`src/rtl/rockband_tl_pkg.sv`:
```
// rtl/rockband_tl_pkg.sv - shared tl_* widths and responder state encoding
package rockband_tl_pkg;

  localparam int TL_AW = 32;
  localparam int TL_DW = 32;
  localparam int TL_BYTE_SHIFT = 2;

  typedef enum logic [2:0] {
    IDLE,
    RD_REQ,
    RD_WAIT,
    WR_REQ,
    RESP,
    GAP
  } resp_state_t;

endpackage

```
`src/rtl/song_memory_responder_if.sv`:
```
// rtl/song_memory_responder_if.sv - tl_* request bus plus word-addressed memory port
interface song_memory_responder_if #(
  parameter int MEM_AW = 22
);

  logic                                 tl_read;
  logic                                 tl_write;
  logic [rockband_tl_pkg::TL_AW-1:0]    tl_addr;
  logic [rockband_tl_pkg::TL_DW-1:0]    tl_wdata;
  logic [rockband_tl_pkg::TL_DW-1:0]    sample;
  logic                                 tl_rdv;
  logic                                 tl_wack;

  logic [MEM_AW-1:0]                    mem_addr;
  logic                                 mem_rd;
  logic                                 mem_wr;
  logic [rockband_tl_pkg::TL_DW-1:0]    mem_wdata;
  logic                                 mem_waitrequest;
  logic [rockband_tl_pkg::TL_DW-1:0]    mem_rdata;
  logic                                 mem_rdvalid;

  // slave: the responder; master: initiator and memory seen from outside
  modport slave (
    input  tl_read, tl_write, tl_addr, tl_wdata,
    output sample, tl_rdv, tl_wack,
    output mem_addr, mem_rd, mem_wr, mem_wdata,
    input  mem_waitrequest, mem_rdata, mem_rdvalid
  );

  modport master (
    output tl_read, tl_write, tl_addr, tl_wdata,
    input  sample, tl_rdv, tl_wack,
    input  mem_addr, mem_rd, mem_wr, mem_wdata,
    output mem_waitrequest, mem_rdata, mem_rdvalid
  );

endinterface

```
`src/rtl/tl_timeout_counter.sv`:
```
// rtl/tl_timeout_counter.sv - read-wait watchdog, expires on the TIMEOUT-th enabled cycle
module tl_timeout_counter #(
  parameter int TIMEOUT = 255
) (
  input  logic aud_clk,
  input  logic Reset,
  input  logic clear,
  input  logic enable,
  output logic expired
);

  localparam int CW = (TIMEOUT < 2) ? 1 : $clog2(TIMEOUT + 1);

  logic [CW-1:0] count;

  always_ff @(posedge aud_clk or negedge Reset) begin
    if (!Reset) begin
      count <= '0;
    end else if (clear) begin
      count <= '0;
    end else if (enable && !expired) begin
      count <= count + CW'(1);
    end
  end

  assign expired = enable && (count == CW'(TIMEOUT - 1));

endmodule

```
`src/rtl/song_memory_responder.sv`:
```
// rtl/song_memory_responder.sv - tl_* sample-fetch responder onto a waitrequest/rdvalid memory port
module song_memory_responder
  import rockband_tl_pkg::*;
#(
  parameter int          MEM_AW       = 22,
  parameter int          DEPTH_WORDS  = 4194304,
  parameter int          BASE_WORD    = 0,
  parameter int          TIMEOUT      = 255,
  parameter logic [31:0] TIMEOUT_DATA = 32'h0000_0000
) (
  input  logic                    aud_clk,
  input  logic                    Reset,
  song_memory_responder_if.slave  tl,
  output logic                    err_oob,
  output logic                    err_timeout
);

  localparam int                IDX_W   = TL_AW - TL_BYTE_SHIFT;
  localparam logic [32:0]       DEPTH_U = 33'(DEPTH_WORDS);
  localparam logic [MEM_AW-1:0] BASE_U  = MEM_AW'(BASE_WORD);

  resp_state_t       state, next;
  logic [IDX_W-1:0]  idx;
  logic              in_range;
  logic [MEM_AW-1:0] word_addr;
  logic              unused_addr_lsbs;

  logic [MEM_AW-1:0] addr_q;
  logic [TL_DW-1:0]  wdata_q;
  logic [TL_DW-1:0]  sample_q;
  logic              rdv_q;
  logic              wack_q;

  logic load_addr, load_wdata, rd_capture, load_default;
  logic set_oob, set_timeout, rdv_set, wack_set;
  logic expired;

  assign idx              = tl.tl_addr[TL_AW-1:TL_BYTE_SHIFT];
  assign unused_addr_lsbs = ^tl.tl_addr[TL_BYTE_SHIFT-1:0];
  assign in_range         = (33'(idx) < DEPTH_U);
  assign word_addr        = idx[MEM_AW-1:0] + BASE_U;

  tl_timeout_counter #(
    .TIMEOUT (TIMEOUT)
  ) u_timeout (
    .aud_clk (aud_clk),
    .Reset   (Reset),
    .clear   (state != RD_WAIT),
    .enable  (state == RD_WAIT),
    .expired (expired)
  );

  always_ff @(posedge aud_clk or negedge Reset) begin
    if (!Reset) begin
      state <= IDLE;
    end else begin
      state <= next;
    end
  end

  always_comb begin
    next         = state;
    load_addr    = 1'b0;
    load_wdata   = 1'b0;
    rd_capture   = 1'b0;
    load_default = 1'b0;
    set_oob      = 1'b0;
    set_timeout  = 1'b0;
    rdv_set      = 1'b0;
    wack_set     = 1'b0;
    case (state)
      IDLE: begin
        // A simultaneous write request is dropped in favour of the read.
        if (tl.tl_read) begin
          if (in_range) begin
            load_addr = 1'b1;
            next      = RD_REQ;
          end else begin
            load_default = 1'b1;
            set_oob      = 1'b1;
            next         = RESP;
          end
        end else if (tl.tl_write) begin
          if (in_range) begin
            load_addr  = 1'b1;
            load_wdata = 1'b1;
            next       = WR_REQ;
          end else begin
            set_oob  = 1'b1;
            wack_set = 1'b1;
            next     = GAP;
          end
        end
      end
      RD_REQ: begin
        if (!tl.mem_waitrequest) next = RD_WAIT;
      end
      RD_WAIT: begin
        if (tl.mem_rdvalid) begin
          rd_capture = 1'b1;
          next       = RESP;
        end else if (expired) begin
          load_default = 1'b1;
          set_timeout  = 1'b1;
          next         = RESP;
        end
      end
      WR_REQ: begin
        if (!tl.mem_waitrequest) begin
          wack_set = 1'b1;
          next     = GAP;
        end
      end
      RESP: begin
        rdv_set = 1'b1;
        next    = GAP;
      end
      GAP:     next = IDLE;
      default: next = IDLE;
    endcase
  end

  always_ff @(posedge aud_clk or negedge Reset) begin
    if (!Reset) begin
      addr_q      <= '0;
      wdata_q     <= '0;
      sample_q    <= '0;
      rdv_q       <= 1'b0;
      wack_q      <= 1'b0;
      err_oob     <= 1'b0;
      err_timeout <= 1'b0;
    end else begin
      rdv_q  <= rdv_set;
      wack_q <= wack_set;
      if (load_addr)  addr_q  <= word_addr;
      if (load_wdata) wdata_q <= tl.tl_wdata;
      if (rd_capture) begin
        sample_q <= tl.mem_rdata;
      end else if (load_default) begin
        sample_q <= TIMEOUT_DATA;
      end
      if (set_oob)     err_oob     <= 1'b1;
      if (set_timeout) err_timeout <= 1'b1;
    end
  end

  assign tl.mem_addr  = addr_q;
  assign tl.mem_wdata = wdata_q;
  assign tl.mem_rd    = (state == RD_REQ);
  assign tl.mem_wr    = (state == WR_REQ);
  assign tl.sample    = sample_q;
  assign tl.tl_rdv    = rdv_q;
  assign tl.tl_wack   = wack_q;

endmodule
```
`src/flat_wrapper.sv`:
```
// flat-port wrapper written by rule: the top's interface ports become plain ports
module song_memory_responder_flat import rockband_tl_pkg::*;
#(
  parameter int          MEM_AW       = 22,
  parameter int          DEPTH_WORDS  = 4194304,
  parameter int          BASE_WORD    = 0,
  parameter int          TIMEOUT      = 255,
  parameter logic [31:0] TIMEOUT_DATA = 32'h0000_0000
)
  (aud_clk, Reset, err_oob, err_timeout, tl_tl_read, tl_tl_write, tl_tl_addr, tl_tl_wdata, tl_sample, tl_tl_rdv, tl_tl_wack, tl_mem_addr, tl_mem_rd, tl_mem_wr, tl_mem_wdata, tl_mem_waitrequest, tl_mem_rdata, tl_mem_rdvalid);
  song_memory_responder_if #(.MEM_AW(MEM_AW)) tl_i ();
  input  logic aud_clk;
  input  logic Reset;
  output logic err_oob;
  output logic err_timeout;
  input wire logic [$bits(tl_i.tl_read)-1:0] tl_tl_read;
  input wire logic [$bits(tl_i.tl_write)-1:0] tl_tl_write;
  input wire logic [$bits(tl_i.tl_addr)-1:0] tl_tl_addr;
  input wire logic [$bits(tl_i.tl_wdata)-1:0] tl_tl_wdata;
  output wire logic [$bits(tl_i.sample)-1:0] tl_sample;
  output wire logic [$bits(tl_i.tl_rdv)-1:0] tl_tl_rdv;
  output wire logic [$bits(tl_i.tl_wack)-1:0] tl_tl_wack;
  output wire logic [$bits(tl_i.mem_addr)-1:0] tl_mem_addr;
  output wire logic [$bits(tl_i.mem_rd)-1:0] tl_mem_rd;
  output wire logic [$bits(tl_i.mem_wr)-1:0] tl_mem_wr;
  output wire logic [$bits(tl_i.mem_wdata)-1:0] tl_mem_wdata;
  input wire logic [$bits(tl_i.mem_waitrequest)-1:0] tl_mem_waitrequest;
  input wire logic [$bits(tl_i.mem_rdata)-1:0] tl_mem_rdata;
  input wire logic [$bits(tl_i.mem_rdvalid)-1:0] tl_mem_rdvalid;
  assign tl_i.tl_read = tl_tl_read;
  assign tl_i.tl_write = tl_tl_write;
  assign tl_i.tl_addr = tl_tl_addr;
  assign tl_i.tl_wdata = tl_tl_wdata;
  assign tl_sample = tl_i.sample;
  assign tl_tl_rdv = tl_i.tl_rdv;
  assign tl_tl_wack = tl_i.tl_wack;
  assign tl_mem_addr = tl_i.mem_addr;
  assign tl_mem_rd = tl_i.mem_rd;
  assign tl_mem_wr = tl_i.mem_wr;
  assign tl_mem_wdata = tl_i.mem_wdata;
  assign tl_i.mem_waitrequest = tl_mem_waitrequest;
  assign tl_i.mem_rdata = tl_mem_rdata;
  assign tl_i.mem_rdvalid = tl_mem_rdvalid;
  song_memory_responder #(.MEM_AW(MEM_AW), .DEPTH_WORDS(DEPTH_WORDS), .BASE_WORD(BASE_WORD), .TIMEOUT(TIMEOUT), .TIMEOUT_DATA(TIMEOUT_DATA)) u_core (.aud_clk(aud_clk), .Reset(Reset), .tl(tl_i), .err_oob(err_oob), .err_timeout(err_timeout));
endmodule
```
`config.mk`:
```
export PLATFORM = ihp-sg13g2
export DESIGN_NAME = song_memory_responder_flat
export DESIGN_NICKNAME = d
export VERILOG_FILES = /design/src/rtl/rockband_tl_pkg.sv /design/src/rtl/song_memory_responder_if.sv /design/src/rtl/tl_timeout_counter.sv /design/src/rtl/song_memory_responder.sv /design/src/flat_wrapper.sv
export SDC_FILE = /design/constraint.sdc
export NUM_CORES = 1
export LEC_CHECK = 0
export BUFFER_PORTS_ARGS = -buffer_cell sg13g2_buf_4
export CAP_MARGIN = 20
export CORE_UTILIZATION = 44
export CTS_CLUSTER_SIZE = 4
export DETAILED_ROUTE_END_ITERATION = 8
export GPL_TIMING_DRIVEN = 0
export PLACE_DENSITY = 0.84
export SYNTH_ARGS = -nofsm -noshare
export SYNTH_HDL_FRONTEND = slang
export SYNTH_SLANG_ARGS = --single-unit
```
`constraint.sdc`:
```
create_clock -name aud_clk -period 1.05 [get_ports aud_clk]
set_input_delay 0.21 -clock aud_clk [delete_from_list [all_inputs] [get_ports aud_clk]]
set_output_delay 0.21 -clock aud_clk [all_outputs]
set_load 0.05 [all_outputs]
```
==> results of run 1 <==
## kinds of logic after synthesis
| logic type | share of synthesized area [%] |
|---|---|
| and+or+nand+nor | 8.69 |
| muxes | 12.6 |
| xor gates and xnor gates | 1.49 |
| AOI/OAI and AO/OA | 9.32 |
| DFF | 63.5 |
| buffers and inverters | 4.40 |
## worst reg2reg max path, stage by stage (launching register included)
cell and delay, ps:
dfrbpq_2 200, buf_8 80, nor3_2 110, nand3_1 140, buf_2 140, buf_8 100, buf_16 80, mux2_1 130
## state kept, by name, summed over array words and instances (netlist names)
| register | cells |
|---|---|
| u_core.state | 3 |
| u_core.tl.sample | 32 |
| u_core.err_timeout | 1 |
| u_core.u_timeout.count | 8 |
| u_core.tl.mem_addr | 22 |
| u_core.tl.tl_wack | 1 |
| u_core.err_oob | 1 |
| u_core.tl.mem_wdata | 32 |
| u_core.tl.tl_rdv | 1 |
## cells in the mapped netlist
| library cell | count | area, µm² |
|---|---|---|
| a21o_1 | 3 | 38.1 |
| a21oi_1 | 4 | 36.3 |
| a21oi_2 | 1 | 14.5 |
| a221oi_1 | 2 | 29.0 |
| and2_1 | 2 | 18.1 |
| and4_1 | 1 | 14.5 |
| and4_2 | 1 | 16.3 |
| buf_1 | 12 | 87.1 |
| buf_2 | 4 | 36.3 |
| buf_4 | 1 | 14.5 |
| buf_8 | 8 | 189 |
| dfrbpq_1 | 101 | 4950 |
| inv_1 | 3 | 16.3 |
| mux2_1 | 54 | 980 |
| nand2_1 | 38 | 276 |
| nand2b_1 | 3 | 27.2 |
| nand3_1 | 5 | 45.4 |
| nand4_1 | 3 | 32.7 |
| nor2_1 | 9 | 65.3 |
| nor2b_1 | 5 | 45.4 |
| nor3_1 | 4 | 36.3 |
| nor4_1 | 1 | 10.9 |
| nor4_2 | 2 | 43.5 |
| o21ai_1 | 67 | 608 |
| or2_1 | 2 | 18.1 |
| or3_1 | 1 | 12.7 |
| or4_1 | 1 | 14.5 |
| xnor2_1 | 1 | 14.5 |
| xor2_1 | 7 | 102 |
## per-layer routing
layer   part of all wire (%)  GRT usage [%]
Metal2                    57           25.5
Metal3                    41           13.9
Metal4                   1.6         0.0808
Metal5                     0              0
## path summary, 6_finish.rpt
path,startpoint,to,slack [ps]
worst max-delay path,u_core.state[0],tl_mem_rd,-170
worst min-delay path,tl_mem_rdata[10],u_core.tl.sample[10],30
worst max register to register,u_core.state[2],u_core.tl.mem_addr[14],-50
worst min register to register,u_core.err_timeout,u_core.err_timeout,300
max in group asynchronous,Reset,u_core.tl.mem_addr[6],70
min in group asynchronous,Reset,u_core.tl.mem_wdata[19],360
## per-stage QoR
stage	cells	TNS (ps)	total power (µW)	hold WS [ps]
CTS	642	-2410	13000	17.8
detailed placement	577	-37400	10000	281
global placement	537	-23250	9870	279
finish	649	-2270	13200	30.9
global route	649	-7110	13700	8.31
floorplan	346	-614	8480	291
## power by group
part	total [µW]	switching [µW]	internal, µW
combinational	4430	2350	2080
clock	2210	989	1220
sequential	6570	291	6280
total	13200	3630	9590
## repair_timing
item                       4_1_cts  5_1_grt
gates resized for setup         94       27
pin swaps                       43       44
setup buffers                   34        9
setup endpoints to repair       96       90
## layout make-up
class                           count  area [µm²]  share of cell area, %
Buffer                             22         454                   3.60
Inverter                            3        18.1                  0.144
Clock inverter                     11        59.9                  0.475
Multi-Input combinational cell    217        2540                   20.1
Sequential cell                   101        4960                   39.4
Clock buffer                       21         421                   3.34
Timing Repair Buffer              274        4150                   33.0
==> results.yml, run 1 <==
floorplanning:
  die-area_um2: 28200
  die_h_um: 168
  die_x_um: 168
  core_um2: 17000
  initial_core_util_pct: 45.7
  io_pins: 194
  nWellTaps: 0
  rows: 34
route:
  dr_wl_metal4_um: 331
  wire_per_inst_um: 31.2
  first_pass_iters: 4
  postRouteAntennaNets: 0
  totalWireLength_mm: 20.3
  vias: 3729
  drtIter0Drc: 209
  route.detailed.drc: 0
  vias_per_cell: 5.75
  wl_metal2_mm: 11.5
  wl_metal3_mm: 8.40
power:
  power_leakage_uw: 0.421
  peakVddDrop_v: 0.0158
  power_density_nw_per_um2: 1050
timing:
  final_hold_viol_count: 0
  fmaxAchievable_mhz: 819
  drv_fanout: 1
  finalClockSkew_ps: 6.22
  period_needed_ps: 1220
  finalWorstSetupSlack_ps: -171
  slew_viol_final: 0
  setup_viol: 82
  rsz0062_at_grt: "yes"
  slew_headroom_pct: 90.1
  tightest_slew_ps: 248
  finalCritPeriodShare_pct: 116
placed_design:
  preCtsSetupSlack_ps: -497
  numPortBuffers: 191
  place_hpwl_mm: 15.5
  gp_congestion: 0.562
  placed_area_um2: 10900
finish:
  fill_cells: 675
  layout_common_cells: "198 x buf_4, 94 x dfrbpq_1, 67 x o21ai_1, 54 x mux2_1, 52 x buf_1"
  drive_above_1_share_pct: 43.9
  antennaDiodeCount: 0
  final_common_cell: "buf_4"
  nets: 738
  post-route-util_pct: 74.0
  post-route-cell-area_um2: 12600
  areaGrowthSynthToFinish_pct: 61.8
setup_path:
  startpoint_type: "flop"
  worstPathRequired_ps: 840
  slowest_delay_ps: 190
  cp-end-kind: "primary output"
  cp.depth: 5
  worstSetupPathType: "flop to primary output"
  cp_slowest_cell: "dfrbpq_2"
  reg2regPathDepth: 7
  worstPathCellList: "buf_8 -> buf_16 -> nor2b_2 -> nor2b_2 -> buf_8"
  worstPathMaxFanout: 3
  cp_top_family: "simple AND/OR/NAND/NOR gates"
  critical_path_arrival_ps: 1010
  critPathBufInv: 3
clock_network:
  root_buffer: "buf_4"
  path_clk_slew_ps: 40
  cts_buffer_depth: 2
  cts_hold_buf: 0
  clock_latency_ps: 330
  cts_buffers: 17
  htreeDepth: 4
  clkSinkCount: 101
  cts_tree: "built"
global_route:
  grt_pass1_vias: 3939
  grt_max_degree: 17
  grtUsageTotal_pct: 9.53
  antenna_found_initial: 0
  grt_overflow: 0
  grt_pass1_wl_mm: 29.9
hold_path:
  min_path_type: "input pin to flop"
  min_path_cells: 3
yosys:
  syn_inst: 346
  syn_area_per_cell_um2: 22.5
  ys_ff_latch: 101
  syn_area_um2: 7790
  synthesis.nets: 448
  synth_cell_types: 29
  yosys_warnings: 1
  ys_seq_area_share_pct: 63.5
flow_run:
  drv_cap: 0
status:
  status: "finished, violations left"
  violations: "fanout limit, setup timing"
Power figures use the tool's default switching activity.
==> run 2: changes to the inputs <==
CTS_BUF_LIST = sg13g2_buf_4 sg13g2_buf_8 sg13g2_buf_16   (was unset)
==> results.yml, run 2 (synthesis gave the netlist of run 1 again) <==
finish:
  layout_common_cells: "161 x buf_4, 88 x dlygate4sd3_1, 79 x dfrbpq_1, 67 x o21ai_1, 67 x buf_8"
  post-route-util_pct: 85.4
  final_common_cell: "buf_4"
  antennaDiodeCount: 0
  post-route-cell-area_um2: 14500
  drive_above_1_share_pct: 41.5
  fill_cells: 420
  areaGrowthSynthToFinish_pct: 86.6
  nets: 819
placed_design:
  preCtsSetupSlack_ps: -497
  numPortBuffers: 191
  gp_congestion: 0.562
  placed_area_um2: 10900
  place_hpwl_mm: 15.5
floorplanning:
  core_um2: 17000
  die_h_um: 168
  nWellTaps: 0
  io_pins: 194
  die_x_um: 168
  die-area_um2: 28200
  rows: 34
  initial_core_util_pct: 45.7
setup_path:
  cp-end-kind: "primary output"
  worstSetupPathType: "flop to primary output"
  rrSetupSlack_ps: -210
  worstPathCellList: "buf_2 -> buf_8 -> nor2b_2 -> nor2b_2 -> buf_8"
  worstPathRequired_ps: 840
  critical_path_arrival_ps: 1150
  startpoint_type: "flop"
  slowest_delay_ps: 180
  critPathBufInv: 3
  cp_slowest_cell: "dfrbpq_1"
  worstPathMaxFanout: 3
  cp_top_family: "buffers and inverters"
clock_network:
  path_clk_slew_ps: 40
  cts_buffer_depth: 2
  clkSinkCount: 101
  htreeDepth: 4
  cts_buffers: 17
  cts_tree: "built"
  root_buffer: "buf_4"
  clock_latency_ps: 470
timing:
  period_needed_ps: 1360
  fmaxAchievable_mhz: 737
  slew_headroom_pct: 87.0
  rsz0062_at_grt: "yes"
  tightest_slew_ps: 326
  setup_viol: 91
  slew_viol_final: 0
  finalClockSkew_ps: 15.7
  whs_ps: 38.4
  final_hold_viol_count: 0
  finalCritPeriodShare_pct: 129
  drv_fanout: 1
  finalWorstSetupSlack_ps: -307
  fin_setup_tns_ps: -9430
global_route:
  grt_overflow: 0
  antenna_found_initial: 0
  grt_max_degree: 17
  grt_pass1_vias: 4359
  grt_pass1_wl_mm: 36.7
  grtUsageTotal_pct: 11.9
route:
  totalWireLength_mm: 28.5
  wire_per_inst_um: 39.0
  vias: 4622
  vias_per_cell: 6.33
  first_pass_iters: 5
  postRouteAntennaNets: 0
  route.detailed.drc: 0
  drtIter0Drc: 412
status:
  violations: "fanout limit, setup timing"
  status: "finished, violations left"
power:
  peakVddDrop_v: 0.0113
  power_density_nw_per_um2: 1040
  power_leakage_uw: 0.376
flow_run:
  drv_cap: 0
hold_path:
  min_path_type: "input pin to flop"
## run 2: stage by stage
step	std cells	total power, µW
floorplan	346	8480
global placement	537	9870
detailed placement	577	10000
CTS	723	14400
global route	730	15500
finish	730	15100
## run 2: per-layer routing
| metal | GRT usage, % | vias to the layer above | wire length (µm) |
|---|---|---|---|
| Metal5 | 0 | - | 0 |
| Metal4 | 0.468 | 0 | 1920 |
| Metal3 | 15.4 | 242 | 10600 |
| Metal2 | 33.9 | 2328 | 15900 |
| Metal1 | - | 2052 | - |
## run 2: worst min-delay path: cells and delay by family
| family | cells | cell delay (ps) |
|---|---|---|
| simple gates | 2 | 100 |
| buf+inv | 1 | 80 |
| compound gates | 1 | 60 |
## run 2: path summary, 6_finish.rpt
| path | cells past startpoint | endpoint | from |
|---|---|---|---|
| worst min register to register | 1 | u_core.err_timeout | u_core.err_timeout |
| worst min-delay path | 4 | u_core.tl.tl_wack | tl_tl_read |
| worst max register to register | 9 | u_core.tl.sample[11] | u_core.state[0] |
| min in group asynchronous | 3 | u_core.tl.mem_wdata[19] | Reset |
| max in group asynchronous | 5 | u_core.tl.mem_addr[6] | Reset |
| worst max-delay path | 5 | tl_mem_rd | u_core.state[0] |
## run 2: repair_timing
item | CTS | global route
endpoints found under the hold margin | 89 | 0
cloned | 0 | 0
setup buffers | 29 | 11
hold buffers | 88 | 0
endpoints found under the setup margin | 88 | 133
pin swaps | 34 | 8
resized for setup | 87 | 84
## run 2: layout make-up
cell class	instances	area (µm²)	area share, %
buffer	22	412	2.83
multi-input combinational	217	2550	17.6
inverter	3	18.1	0.125
sequential	101	4990	34.3
clock buffer	17	740	5.09
timing repair buffer	355	5740	39.5
clock inverter	15	81.6	0.562
## run 2: report_power, final
| group | switching, µW | internal (µW) |
|---|---|---|
| combinational | 2530 | 2240 |
| clock | 1300 | 2370 |
| sequential | 378 | 6290 |
| total | 4210 | 10900 |
